[src/rtl/mac_dot_sched.sv]
`default_nettype none
// ============================================================================
//  Module   : mac_dot_sched
//  Brief    : Job sequencer wrapping a streaming mac into a dot-product engine.
//  Revision : 1.0 - initial release
// ============================================================================
module mac_dot_sched #(
    parameter int int_in_p       = 2,
    parameter int frac_in_p      = 14,
    parameter int int_out_p      = 10,
    parameter int frac_out_p     = 22,
    parameter int len_width_p    = 8,
    parameter int clear_cycles_p = 2
) (
    input  logic                            clk_i,
    input  logic                            reset_ni,
    input  logic                            cmd_valid_i,
    input  logic [len_width_p-1:0]          cmd_len_i,
    output logic                            cmd_ready_o,
    input  logic [int_in_p+frac_in_p-1:0]   a_i,
    input  logic [int_in_p+frac_in_p-1:0]   b_i,
    input  logic                            valid_i,
    output logic                            ready_o,
    output logic [int_out_p+frac_out_p-1:0] result_o,
    output logic                            result_valid_o,
    input  logic                            result_ready_i,
    output logic                            busy_o,
    output logic                            err_o,
    output logic                            mac_reset_o,
    output logic [int_in_p+frac_in_p-1:0]   mac_a_o,
    output logic [int_in_p+frac_in_p-1:0]   mac_b_o,
    output logic                            mac_valid_o,
    input  logic                            mac_ready_i,
    input  logic [int_out_p+frac_out_p-1:0] mac_data_i,
    input  logic                            mac_valid_i,
    output logic                            mac_ready_o
);

    localparam int c_clr_w = (clear_cycles_p > 1) ? $clog2(clear_cycles_p) : 1;
    localparam logic [c_clr_w-1:0] c_clr_last = c_clr_w'(clear_cycles_p - 1);

    typedef enum logic [2:0] {
        S_IDLE   = 3'd0,
        S_CLEAR  = 3'd1,
        S_FEED   = 3'd2,
        S_DRAIN  = 3'd3,
        S_RESULT = 3'd4
    } state_t;

    state_t                          r_state;
    state_t                          w_next;
    logic [len_width_p-1:0]          r_len;
    logic [len_width_p-1:0]          r_issued;
    logic [len_width_p-1:0]          r_returned;
    logic [c_clr_w-1:0]              r_clr_cnt;
    logic [int_out_p+frac_out_p-1:0] r_result;
    logic                            r_err;

    logic w_in_feed;
    logic w_out_side;
    logic w_cmd_fire;
    logic w_issue;
    logic w_ret;
    logic w_last_issue;
    logic w_last_ret;

    assign w_in_feed    = (r_state == S_FEED);
    assign w_out_side   = (r_state == S_FEED) || (r_state == S_DRAIN);
    assign w_cmd_fire   = cmd_valid_i && cmd_ready_o;
    assign w_issue      = valid_i && ready_o;
    assign w_ret        = mac_valid_i && mac_ready_o;
    assign w_last_issue = w_issue && (r_issued == r_len - 1'b1);
    assign w_last_ret   = w_ret && (r_returned == r_len - 1'b1);

    // Handshake outputs are gated by reset so nothing can fire while it is asserted
    assign cmd_ready_o    = reset_ni && (r_state == S_IDLE);
    assign ready_o        = reset_ni && w_in_feed && mac_ready_i;
    assign mac_valid_o    = reset_ni && w_in_feed && valid_i;
    assign mac_ready_o    = reset_ni && w_out_side;
    assign mac_reset_o    = !reset_ni || (r_state == S_CLEAR);
    assign mac_a_o        = a_i;
    assign mac_b_o        = b_i;
    assign result_o       = r_result;
    assign result_valid_o = (r_state == S_RESULT);
    assign busy_o         = (r_state != S_IDLE);
    assign err_o          = r_err;

    always_comb begin
        w_next = r_state;
        case (r_state)
            S_IDLE: begin
                if (w_cmd_fire) begin
                    w_next = (cmd_len_i == '0) ? S_RESULT : S_CLEAR;
                end
            end
            S_CLEAR: begin
                if (r_clr_cnt == c_clr_last) w_next = S_FEED;
            end
            S_FEED: begin
                // Final return wins even when it lands on the last issue
                if (w_last_ret)        w_next = S_RESULT;
                else if (w_last_issue) w_next = S_DRAIN;
            end
            S_DRAIN: begin
                if (w_last_ret) w_next = S_RESULT;
            end
            S_RESULT: begin
                if (result_ready_i) w_next = S_IDLE;
            end
            default: w_next = S_IDLE;
        endcase
    end

    always_ff @(posedge clk_i) begin
        if (!reset_ni) begin
            r_state    <= S_IDLE;
            r_len      <= '0;
            r_issued   <= '0;
            r_returned <= '0;
            r_clr_cnt  <= '0;
            r_result   <= '0;
            r_err      <= 1'b0;
        end else begin
            r_state <= w_next;
            if (r_state == S_CLEAR) r_clr_cnt <= r_clr_cnt + c_clr_w'(1);
            else                    r_clr_cnt <= '0;
            if (w_cmd_fire) begin
                r_len      <= cmd_len_i;
                r_issued   <= '0;
                r_returned <= '0;
                if (cmd_len_i == '0) r_result <= '0;
            end
            if (w_issue) r_issued <= r_issued + 1'b1;
            if (w_ret) begin
                r_returned <= r_returned + 1'b1;
                r_result   <= mac_data_i;
            end
            if (mac_valid_i && (!w_out_side || (r_returned == r_issued))) begin
                r_err <= 1'b1;
            end
        end
    end

endmodule
`default_nettype wire
[config.mk]
export PLATFORM = ihp-sg13g2
export DESIGN_NAME = mac_dot_sched
export DESIGN_NICKNAME = d
export VERILOG_FILES = /design/src/rtl/mac_dot_sched.sv
export SDC_FILE = /design/constraint.sdc
export NUM_CORES = 1
export LEC_CHECK = 0
export BUFFER_PORTS_ARGS = -buffer_cell sg13g2_buf_2
export CAP_MARGIN = 30
export CORE_ASPECT_RATIO = 1.4
export CORE_MARGIN = 20
export CORE_UTILIZATION = 45
export DETAILED_ROUTE_END_ITERATION = 10
export PLACE_DENSITY = 0.86
export SYNTH_ARGS = -nofsm -noshare
export SYNTH_HDL_FRONTEND = slang
export SYNTH_SLANG_ARGS = --single-unit
[constraint.sdc]
create_clock -name clk_i -period 1.4 [get_ports clk_i]
set_clock_uncertainty 0.05 [all_clocks]
set_input_delay 0.28 -clock clk_i [delete_from_list [all_inputs] [get_ports clk_i]]
set_output_delay 0.28 -clock clk_i [all_outputs]
set_load 0.01 [all_outputs]
==> results of run 1 <==
## where the power goes
part | internal, mW | switching [mW]
sequential | 2.58 | 0.0763
combinational | 0.501 | 0.609
clock | 0.865 | 0.490
total | 3.94 | 1.18
## how the worst max path moves through the flow
stage / end / from / cells after the start
after floorplan: r_state[0]$_SDFFE_PN0P_ / reset_ni / 8
after global placement: r_state[2]$_SDFFE_PN0P_ / reset_ni / 9
after detailed placement: result_o[15]$_SDFFE_PN0P_ / cmd_len_i[3] / 8
after CTS: result_o[15]$_SDFFE_PN0P_ / r_state[2]$_SDFFE_PN0P_ / 9
after global routing: r_len[2]$_SDFFE_PN0P_ / r_len[2]$_SDFFE_PN0P_ / 15
final: r_len[2]$_SDFFE_PN0P_ / r_len[2]$_SDFFE_PN0P_ / 15
## critical path: cells and delay by family, from the launching register on
kind | cells | cell delay (ns)
flip-flops | 1 | 0.20
AND/OR/NAND/NOR | 1 | 0.07
AO/OA/AOI/OAI | 1 | 0.05
buffers and inverters | 13 | 0.88
## flip-flops by register name (all words and copies together) (netlist names)
name        flops
err_o           1
r_clr_cnt       1
r_issued        8
r_len           8
r_returned      8
r_state         3
result_o       32
## placed cells by master (no fill, tap or decap), drive strengths merged
cell type,synthesis,final
nor4,2,2
a21o,3,3
a21oi,18,18
xnor2,15,15
or3,1,1
inv,21,24
dfrbpq,61,61
nand3b,6,6
nor2b,6,6
a22oi,40,40
nor3,9,9
o21ai,23,23
and3,2,2
and4,1,1
tiehi,1,61
nor2,63,63
a221oi,1,1
buf,54,172
nand4,11,11
nand3,18,18
nand2b,1,1
nand2,13,13
or2,1,1
mux2,8,8
and2,9,9
xor2,7,7
or4,1,1
## cells by family after synthesis
kind of cell | share of synthesized area (%)
and+or+nand+nor | 20.5
AOI/OAI and AO/OA | 14.0
buffers and inverters | 8.95
xor gates and xnor gates | 5.21
muxes | 2.37
other | 0.119
DFF | 48.8
## layer usage
layer	GRT usage [%]	routed length, µm	up-vias
Metal5	0	0	-
Metal4	0.173	648	0
Metal3	10.1	5230	102
Metal1	-	-	1685
Metal2	20.7	7780	1457
## per-stage QoR
stage	setup TNS, ns	instance area, µm²	std cells	setup slack (ns)	utilization (%)
floorplan	0	6560	456	0.0342	-
global placement	-0.00917	7340	540	-0.00917	56.4
detailed placement	-0.678	7340	540	-0.0770	56.4
CTS	0	7770	562	0.00265	59.7
global route	-0.137	7950	577	-0.0835	61.1
finish	0	7950	577	0.0216	61.1
## timing repair
action / 4_1_cts / 5_1_grt
setup buffers: 2 / 17
cloned: 0 / 0
endpoints found under the setup margin: 4 / 25
pin swaps: 0 / 11
endpoints found under the hold margin: 0 / 0
gates resized for setup: 3 / 18
## layout make-up
| class | instances | area share [%] |
|---|---|---|
| multi-input cells | 259 | 33.0 |
| repair buffers | 155 | 17.1 |
| flip-flops and latches | 61 | 37.7 |
| tie cells | 61 | 5.57 |
| clock inverters | 3 | 0.205 |
| clock buffers | 17 | 4.93 |
| inverters | 21 | 1.46 |
==> reports/metrics.yaml, run 1 <==
fill_cells: 686
reg2reg_to: "r_len[2]$_SDFFE_PN0P_"
max_cap_violations: 0
yosysUniqueCellTypes: 33
reg2reg_from: "r_len[2]$_SDFFE_PN0P_"
holdPathStages: 3
synth_top_area_share_pct: 48.8
crit_arrival_ns: 1.53
synth_area_leader_cell: "dfrbpq_1"
path_class: "flip-flop to flip-flop"
yosys-top-cells-area: "dfrbpq_1 (49%), nor2_1 (7.3%), a22oi_1 (7.1%)"
drv_fanout: 1
min_path_type: "primary input to flip-flop"
die_h_um: 178
yosysWarnings: 1
wl_per_cell_um: 23.7
htree_levels: 4
viasPerCell: 5.62
setup_violations: 0
synthesis.area_um2: 6130
fp.dieW_um: 139
rsz0062_at_grt: "yes"
ys_ff_latch: 61
cpMostUsedCell: "buf_1"
cts_num_sinks: 61
worstMarginPinSlew_ns: 0.210
cpMaxStageDelayCell: "dfrbpq_2"
grt_pass1_vias: 3120
rrSetupSlack_ns: 0.02
nWellTaps: 0
start_util_pct: 47.1
min_to: "r_len[2]$_SDFFE_PN0P_"
drt.antenna.violating_nets: 0
grt_start_max_net_pins: 17
clk_path_buf_depth: 2
finalPower_mw: 5.12
fin_nets: 655
fmax_ghz: 0.726
cp.required_ns: 1.55
cp-start-kind: "flip-flop"
multi_input_area_um2: 2630
critical-path-max-stage-delay_ns: 0.20
die-area_um2: 24700
synth.most_common_cell: "nor2_1"
synthesis.instances: 396
cp-end-kind: "flip-flop"
max-vdd-ir-drop_uv: 4450
antenna_found_initial: 0
syn_avg_cell_area_um2: 15.5
layout-drive-gt1-share_pct: 24.4
slew_violations: 0
ys_top_cells_by_count: "nor2_1 (62), dfrbpq_1 (61), buf_1 (48)"
crit_fanout: 3
ios: 151
ys_seq_area_share_pct: 48.8
drt_iter0_drc: 188
fin_crit_sh_pct: 98.5
overflow: 0
core_um2: 13000
outcome: "finished, violations left"
leakagePower_nw: 361
finalCriticalPeriod_ns: 1.38
numCtsBuffers: 17
wl_um: 13700
worstRegToRegCells: 15
clock_latency_ns: 0.33
place.gp.congestion: 0.588
power.density_nw_per_um2: 644
track_usage_pct: 7.38
hold_start: "cmd_len_i[2]"
cts_tree: "built"
num_antenna_cells: 0
cts-root-buf: "buf_4"
hold_ws_ns: 0.0862
ff_latch_area_um2: 3000
hpwl_um: 10800
vias: 3244
synthFlopType: "dfrbpq_1"
hold_violations: 0
ctsHoldBuffers: 0
clk_pin_slew_worst_paths_ns: 0.03
areaGrowthSynthToFinish_pct: 29.8
drt_pass1_iterations: 4
drc_errors: 0
num_rows: 35
numPortBuffers: 86
cp_cell_sequence: "buf_8, buf_1, buf_1, buf_1, buf_1, buf_1, buf_1, buf_1, buf_1, buf_1, buf_1, buf_1, buf_1, nand3_1, o21ai_1"
violations: "max-fanout violations"
slew_headroom_pct: 91.6
grt_first_pass_wirelength_um: 20400
No activity file was read; power rests on OpenSTA's default activity.
==> run 2: changes to the inputs <==
- BUFFER_PORTS_ARGS: -buffer_cell sg13g2_buf_2 -> default
- DONT_BUFFER_PORTS: default -> 1
- PLACE_DENSITY: 0.86 -> default
- REMOVE_ABC_BUFFERS: default -> 1
==> reports/metrics.yaml, run 2 (synthesized netlist as in run 1, its figures left out) <==
grt_pass1_vias: 2921  # was 3120
cp.required_ns: 1.55  # about the same
ios: 151  # unchanged
cts-root-buf: "buf_4"  # unchanged
finalCriticalPeriod_ns: 1.32  # was 1.38 ns
drc_errors: 0  # unchanged
nWellTaps: 0  # unchanged
worstRegToRegCells: 9  # was 15
antenna_found_initial: 0  # unchanged
mostFrequentLayoutCells: "tiehi (61), nor2_1 (60), dfrbpq_1 (59)"  # was buf_2 (101), tiehi (61), nor2_1 (59)
fin_crit_sh_pct: 94.2  # was 98.5%
setup-tns-final_ns: 0  # unchanged
die-area_um2: 24700  # unchanged
htree_levels: 4  # unchanged
crit_arrival_ns: 1.47  # was 1.53 ns
areaGrowthSynthToFinish_pct: 16.7  # was 29.8%
drv_fanout: 1  # unchanged
crit_fanout: 6  # was 3
slew_headroom_pct: 91.5  # was 91.6%
hold_ws_ns: 0.0157  # was 0.0862 ns
numPortBuffers: 0  # was 86
core_um2: 13000  # unchanged
layout-drive-gt1-share_pct: 9.34  # was 24.4%
grt_first_pass_wirelength_um: 20000  # was 20400 µm
clock_latency_ns: 0.33  # about the same
wl_metal2_um: 7020  # was 7780 µm
drt_iter0_drc: 124  # was 188
finalPower_mw: 4.91  # was 5.12 mW
path_class: "flip-flop to flip-flop"  # unchanged
overflow: 0  # unchanged
rsz0062_at_grt: "yes"  # unchanged
die_h_um: 178  # unchanged
reg2reg_to: "r_returned[2]$_SDFFE_PN0P_"  # was r_len[2]$_SDFFE_PN0P_
metal3_length_um: 5650  # was 5230 µm
largest_register_ffs: 32  # unchanged
setup_violations: 0  # unchanged
top_layer: "Metal5"  # was Metal4
outcome: "finished, violations left"  # unchanged
wl_um: 13400  # was 13700 µm
min_path_type: "primary input to flip-flop"  # unchanged
hold_violations: 0  # unchanged
wl_per_cell_um: 27.8  # was 23.7 µm
cts_tree: "built"  # unchanged
viasPerCell: 5.94  # was 5.62
grt_start_max_net_pins: 19  # was 17
power.density_nw_per_um2: 687  # was 644 nW/µm²
metal4RoutedLength_um: 284  # was 648 µm
worstMarginPinSlew_ns: 0.213  # was 0.210 ns
drt.antenna.violating_nets: 0  # unchanged
endpoint: "r_returned[2]$_SDFFE_PN0P_"  # was r_len[2]$_SDFFE_PN0P_
clk_pin_slew_worst_paths_ns: 0.03  # about the same
num_antenna_cells: 0  # unchanged
clk_path_buf_depth: 2  # unchanged
fin_nets: 560  # was 655
fmax_ghz: 0.759  # was 0.726 GHz
rrSetupSlack_ns: 0.08  # was 0.02 ns
reg2reg_from: "r_state[2]$_SDFFE_PN0P_"  # was r_len[2]$_SDFFE_PN0P_
max_cap_violations: 0  # unchanged
vias: 2861  # was 3244
cp-end-kind: "flip-flop"  # unchanged
cts_num_sinks: 61  # unchanged
numCtsBuffers: 17  # unchanged
leakagePower_nw: 393  # was 361 nW
hpwl_um: 10900  # was 10800 µm
num_rows: 35  # unchanged
fp.dieW_um: 139  # unchanged
slew_violations: 0  # unchanged
crit_path_start: "r_state[2]$_SDFFE_PN0P_"  # was r_len[2]$_SDFFE_PN0P_
violations: "max-fanout violations"  # unchanged
max-vdd-ir-drop_uv: 7770  # was 4450 µV
place.gp.congestion: 0.560  # was 0.588
drt_pass1_iterations: 4  # unchanged
cp-start-kind: "flip-flop"  # unchanged
mostFrequentLayoutCell: "tiehi"  # was buf_2
track_usage_pct: 7.51  # was 7.38%
start_util_pct: 47.1  # unchanged
[run 2: cell count changes in the layout (fill, tap and decap cells not counted)]
cell and change:
a21oi_1 +1, a21oi_2 -1, dlygate4sd3_1 +9, nor2_2 -1
buf_4 -2, dfrbpq_2 -2, buf_1 -13, dfrbpq_1 +2
buf_2 -89, nor2_1 +1, nor3_2 -1, nor3_1 +1
[run 2: repair_timing]
item / in CTS / in global routing
hold endpoints to repair: 1 / 8
setup buffers: 0 / 1
pin swaps: 0 / 2
resized for setup: 1 / 10
hold buffers: 1 / 8
endpoints found under the setup margin: 2 / 16
[run 2: cell type report]
type,count,area (µm²)
Multi-Input combinational cell,259,2610
Inverter,21,116
Clock inverter,3,16.3
Sequential cell,61,2990
Timing Repair Buffer,60,579
Clock buffer,17,392
Fill cell,766,5870
Tie cell,61,443
[run 2: critical path, stage by stage (launching register included)]
cell      delay, ns
dfrbpq_2       0.21
nand3b_1       0.09
buf_1          0.08
inv_2          0.03
and2_1         0.13
buf_2          0.13
nor2_1         0.19
buf_1          0.13
a22oi_1        0.07
nor2_1         0.07
[run 2: stage by stage]
step,cell area (µm²),cells,util (%),setup WS (ns)
floorplan,6130,402,-,-0.592
global placement,6550,452,50.3,0.0723
detailed placement,6550,452,50.3,0.0346
CTS,6980,473,53.6,0.00173
global route,7150,482,54.9,-0.00902
finish,7150,482,54.9,0.0819
[run 2: where the power goes]
part	internal (mW)	total, mW	switching [mW]
clock	0.864	1.34	0.480
combinational	0.385	0.889	0.504
sequential	2.57	2.68	0.104
total	3.82	4.91	1.09
[run 2: worst min-delay path by stage]
| stage | start | endpoint | slack, ns | cells after the start |
|---|---|---|---|---|
| finish | reset_ni | r_state[0]$_SDFFE_PN0P_ | 0.02 | 2 |
| global route | mac_data_i[27] | result_o[27]$_SDFFE_PN0P_ | 0.0006 | 2 |
| CTS | cmd_len_i[1] | r_len[1]$_SDFFE_PN0P_ | 0.0006 | 2 |
| detailed placement | r_len[6]$_SDFFE_PN0P_ | r_len[6]$_SDFFE_PN0P_ | 0.25 | 2 |
| global placement | r_len[6]$_SDFFE_PN0P_ | r_len[6]$_SDFFE_PN0P_ | 0.25 | 2 |
| floorplan | r_len[6]$_SDFFE_PN0P_ | r_len[6]$_SDFFE_PN0P_ | 0.23 | 2 |
[run 2: metal layers]
layer   track usage (%)  vias up
Metal1                -     1496
Metal4                0       18
Metal3             11.2       60
Metal5            0.849        -
Metal2             18.8     1287
==> run 3: changes to the inputs <==
- CORE_ASPECT_RATIO: 1.4 -> default
- CTS_CLUSTER_SIZE: default -> 7
- clock period: 1.4 -> 1.3 ns (I/O delays scaled with it)
==> reports/metrics.yaml, run 3 (synthesized netlist as in run 1, its figures left out) <==
timing.critical_path.buf_inv: 2  # was 4
drv_fanout: 1  # unchanged
start_util_pct: 46.5  # was 47.1%
cts-root-buf: "buf_4"  # unchanged
cts_num_sinks: 61  # unchanged
hpwl_um: 10800  # was 10900 µm
rrSetupSlack_ns: 0.01  # was 0.08 ns
drt_iter0_drc: 155  # was 124
leakagePower_nw: 380  # was 393 nW
cp-end-kind: "flip-flop"  # unchanged
die-area_um2: 24500  # was 24700 µm²
dpl-instance-area_um2: 6680  # was 6550 µm²
grt_first_pass_wirelength_um: 21200  # was 20000 µm
final_util_pct: 60.2  # was 54.9%
crit_family: "compound AO/OA/AOI/OAI gates"  # was simple AND/OR/NAND/NOR gates
vias: 3178  # was 2861
clock_latency_ns: 0.33  # about the same
slew_headroom_pct: 92.4  # was 91.5%
num_antenna_cells: 0  # unchanged
setup-tns-final_ns: 0  # unchanged
cp.required_ns: 1.44  # was 1.55 ns
crit_arrival_ns: 1.43  # was 1.47 ns
fin_nets: 615  # was 560
drt_pass1_iterations: 6  # was 4
ios: 151  # unchanged
worstMarginPinSlew_ns: 0.192  # was 0.213 ns
slew_violations: 0  # unchanged
metal4RoutedLength_um: 390  # was 284 µm
fp.dieW_um: 157  # was 139 µm
finalPower_mw: 5.50  # was 4.91 mW
nWellTaps: 0  # unchanged
cpMaxStageDelayCell: "dfrbpq_2"  # unchanged
fin_crit_sh_pct: 99.1  # was 94.2%
power.density_nw_per_um2: 693  # was 687 nW/µm²
wl_metal2_um: 7230  # was 7020 µm
numCtsBuffers: 17  # unchanged
wl_per_cell_um: 26.8  # was 27.8 µm
drt.antenna.violating_nets: 0  # unchanged
die_h_um: 157  # was 178 µm
critical-path-max-stage-delay_ns: 0.20  # was 0.21 ns
grt_pass1_vias: 3219  # was 2921
setup_slack_ns: 0.0111  # was 0.0819 ns
areaGrowthSynthToFinish_pct: 29.5  # was 16.7%
hold_ws_ns: 0.0174  # was 0.0157 ns
wl_um: 14400  # was 13400 µm
overflow: 0  # unchanged
place.gp.congestion: 0.546  # was 0.560
fmax_ghz: 0.776  # was 0.759 GHz
rsz0062_at_grt: "yes"  # unchanged
track_usage_pct: 7.93  # was 7.51%
num_rows: 30  # was 35
cts_tree: "built"  # unchanged
grt_start_max_net_pins: 17  # was 19
antenna_found_initial: 0  # unchanged
numPortBuffers: 0  # unchanged
place_inst: 467  # was 452
violations: "max-fanout violations"  # unchanged
clk_path_buf_depth: 2  # unchanged
clk_pin_slew_worst_paths_ns: 0.03  # about the same
mostFrequentLayoutCell: "tiehi"  # unchanged
crit_fanout: 5  # was 6
min_path_type: "primary input to flip-flop"  # unchanged
outcome: "finished, violations left"  # unchanged
mostFrequentLayoutCells: "tiehi (61), dfrbpq_1 (57), buf_1 (57)"  # was tiehi (61), nor2_1 (60), dfrbpq_1 (59)
finalCriticalPeriod_ns: 1.29  # was 1.32 ns
largest_register_ffs: 32  # unchanged
metal3_length_um: 6420  # was 5650 µm
cp_cell_sequence: "buf_8, xor2_1, mux2_1, a21oi_2, a21oi_2, nand4_1, buf_4, nand4_1, o21ai_1"  # was nand3b_1, buf_1, inv_2, and2_1, buf_2, nor2_1, buf_1, a22oi_1, nor2_1
fin_area_um2: 7930  # was 7150 µm²
core_um2: 13200  # was 13000 µm²
drc_errors: 0  # unchanged
max_cap_violations: 0  # unchanged
place_worst_setup_slack_ns: -0.0670  # was 0.0346 ns
max-vdd-ir-drop_uv: 8400  # was 7770 µV
hold_violations: 0  # unchanged
setup_violations: 0  # unchanged
viasPerCell: 5.92  # was 5.94
path_class: "flip-flop to flip-flop"  # unchanged
layoutNonFillerInstCount: 537  # was 482
layout-drive-gt1-share_pct: 12.3  # was 9.34%
htree_levels: 4  # unchanged
cp-start-kind: "flip-flop"  # unchanged
-- run 3: cell count changes in the layout (fill, tap and decap cells not counted), sizes merged --
| cell | before | now |
|---|---|---|
| dlygate4sd3 | 9 | 37 |
| buf | 68 | 95 |
-- run 3: final timing paths --
| kind | start | end | depth (start not counted) |
|---|---|---|---|
| setup / recovery | r_len[2]$_SDFFE_PN0P_ | r_state[0]$_SDFFE_PN0P_ | 9 |
| hold / removal | mac_data_i[2] | result_o[2]$_SDFFE_PN0P_ | 2 |
| setup reg to reg | r_len[2]$_SDFFE_PN0P_ | r_state[0]$_SDFFE_PN0P_ | 9 |
| hold reg to reg | r_len[6]$_SDFFE_PN0P_ | r_len[6]$_SDFFE_PN0P_ | 2 |
-- run 3: worst register-to-register path, stage delays in order, from the launching register on --
cell and delay [ns]:
dfrbpq_2 0.20, buf_8 0.08, xor2_1 0.13, mux2_1 0.20
a21oi_2 0.09, a21oi_2 0.04, nand4_1 0.05, buf_4 0.10
nand4_1 0.09, o21ai_1 0.12
-- run 3: repair_timing --
item / 4_1_cts / 5_1_grt
hold buffers: 32 / 5
resized for setup: 10 / 27
setup buffers: 5 / 9
endpoints found under the setup margin: 15 / 48
pin swaps: 5 / 16
endpoints found under the hold margin: 33 / 4
-- run 3: metal layers --
metal / up-vias / share of wire (%) / global-route usage [%]
Metal1: 1601 / - / -
Metal4: 22 / 2.7 / 0
Metal5: - / 2.4 / 0.661
Metal2: 1472 / 50 / 18.8
Metal3: 83 / 45 / 12.8
-- run 3: area by class of cell --
class,instances,area [µm²]
Timing Repair Buffer,115,1310
Tie cell,61,443
Inverter,21,118
Fill cell,673,5240
Sequential cell,61,3000
Clock inverter,3,16.3
Multi-Input combinational cell,259,2660
Clock buffer,17,392
-- run 3: power breakdown --
group	internal [mW]	total [mW]	switching, mW
clock	0.931	1.46	0.532
sequential	2.78	2.89	0.109
combinational	0.539	1.15	0.607
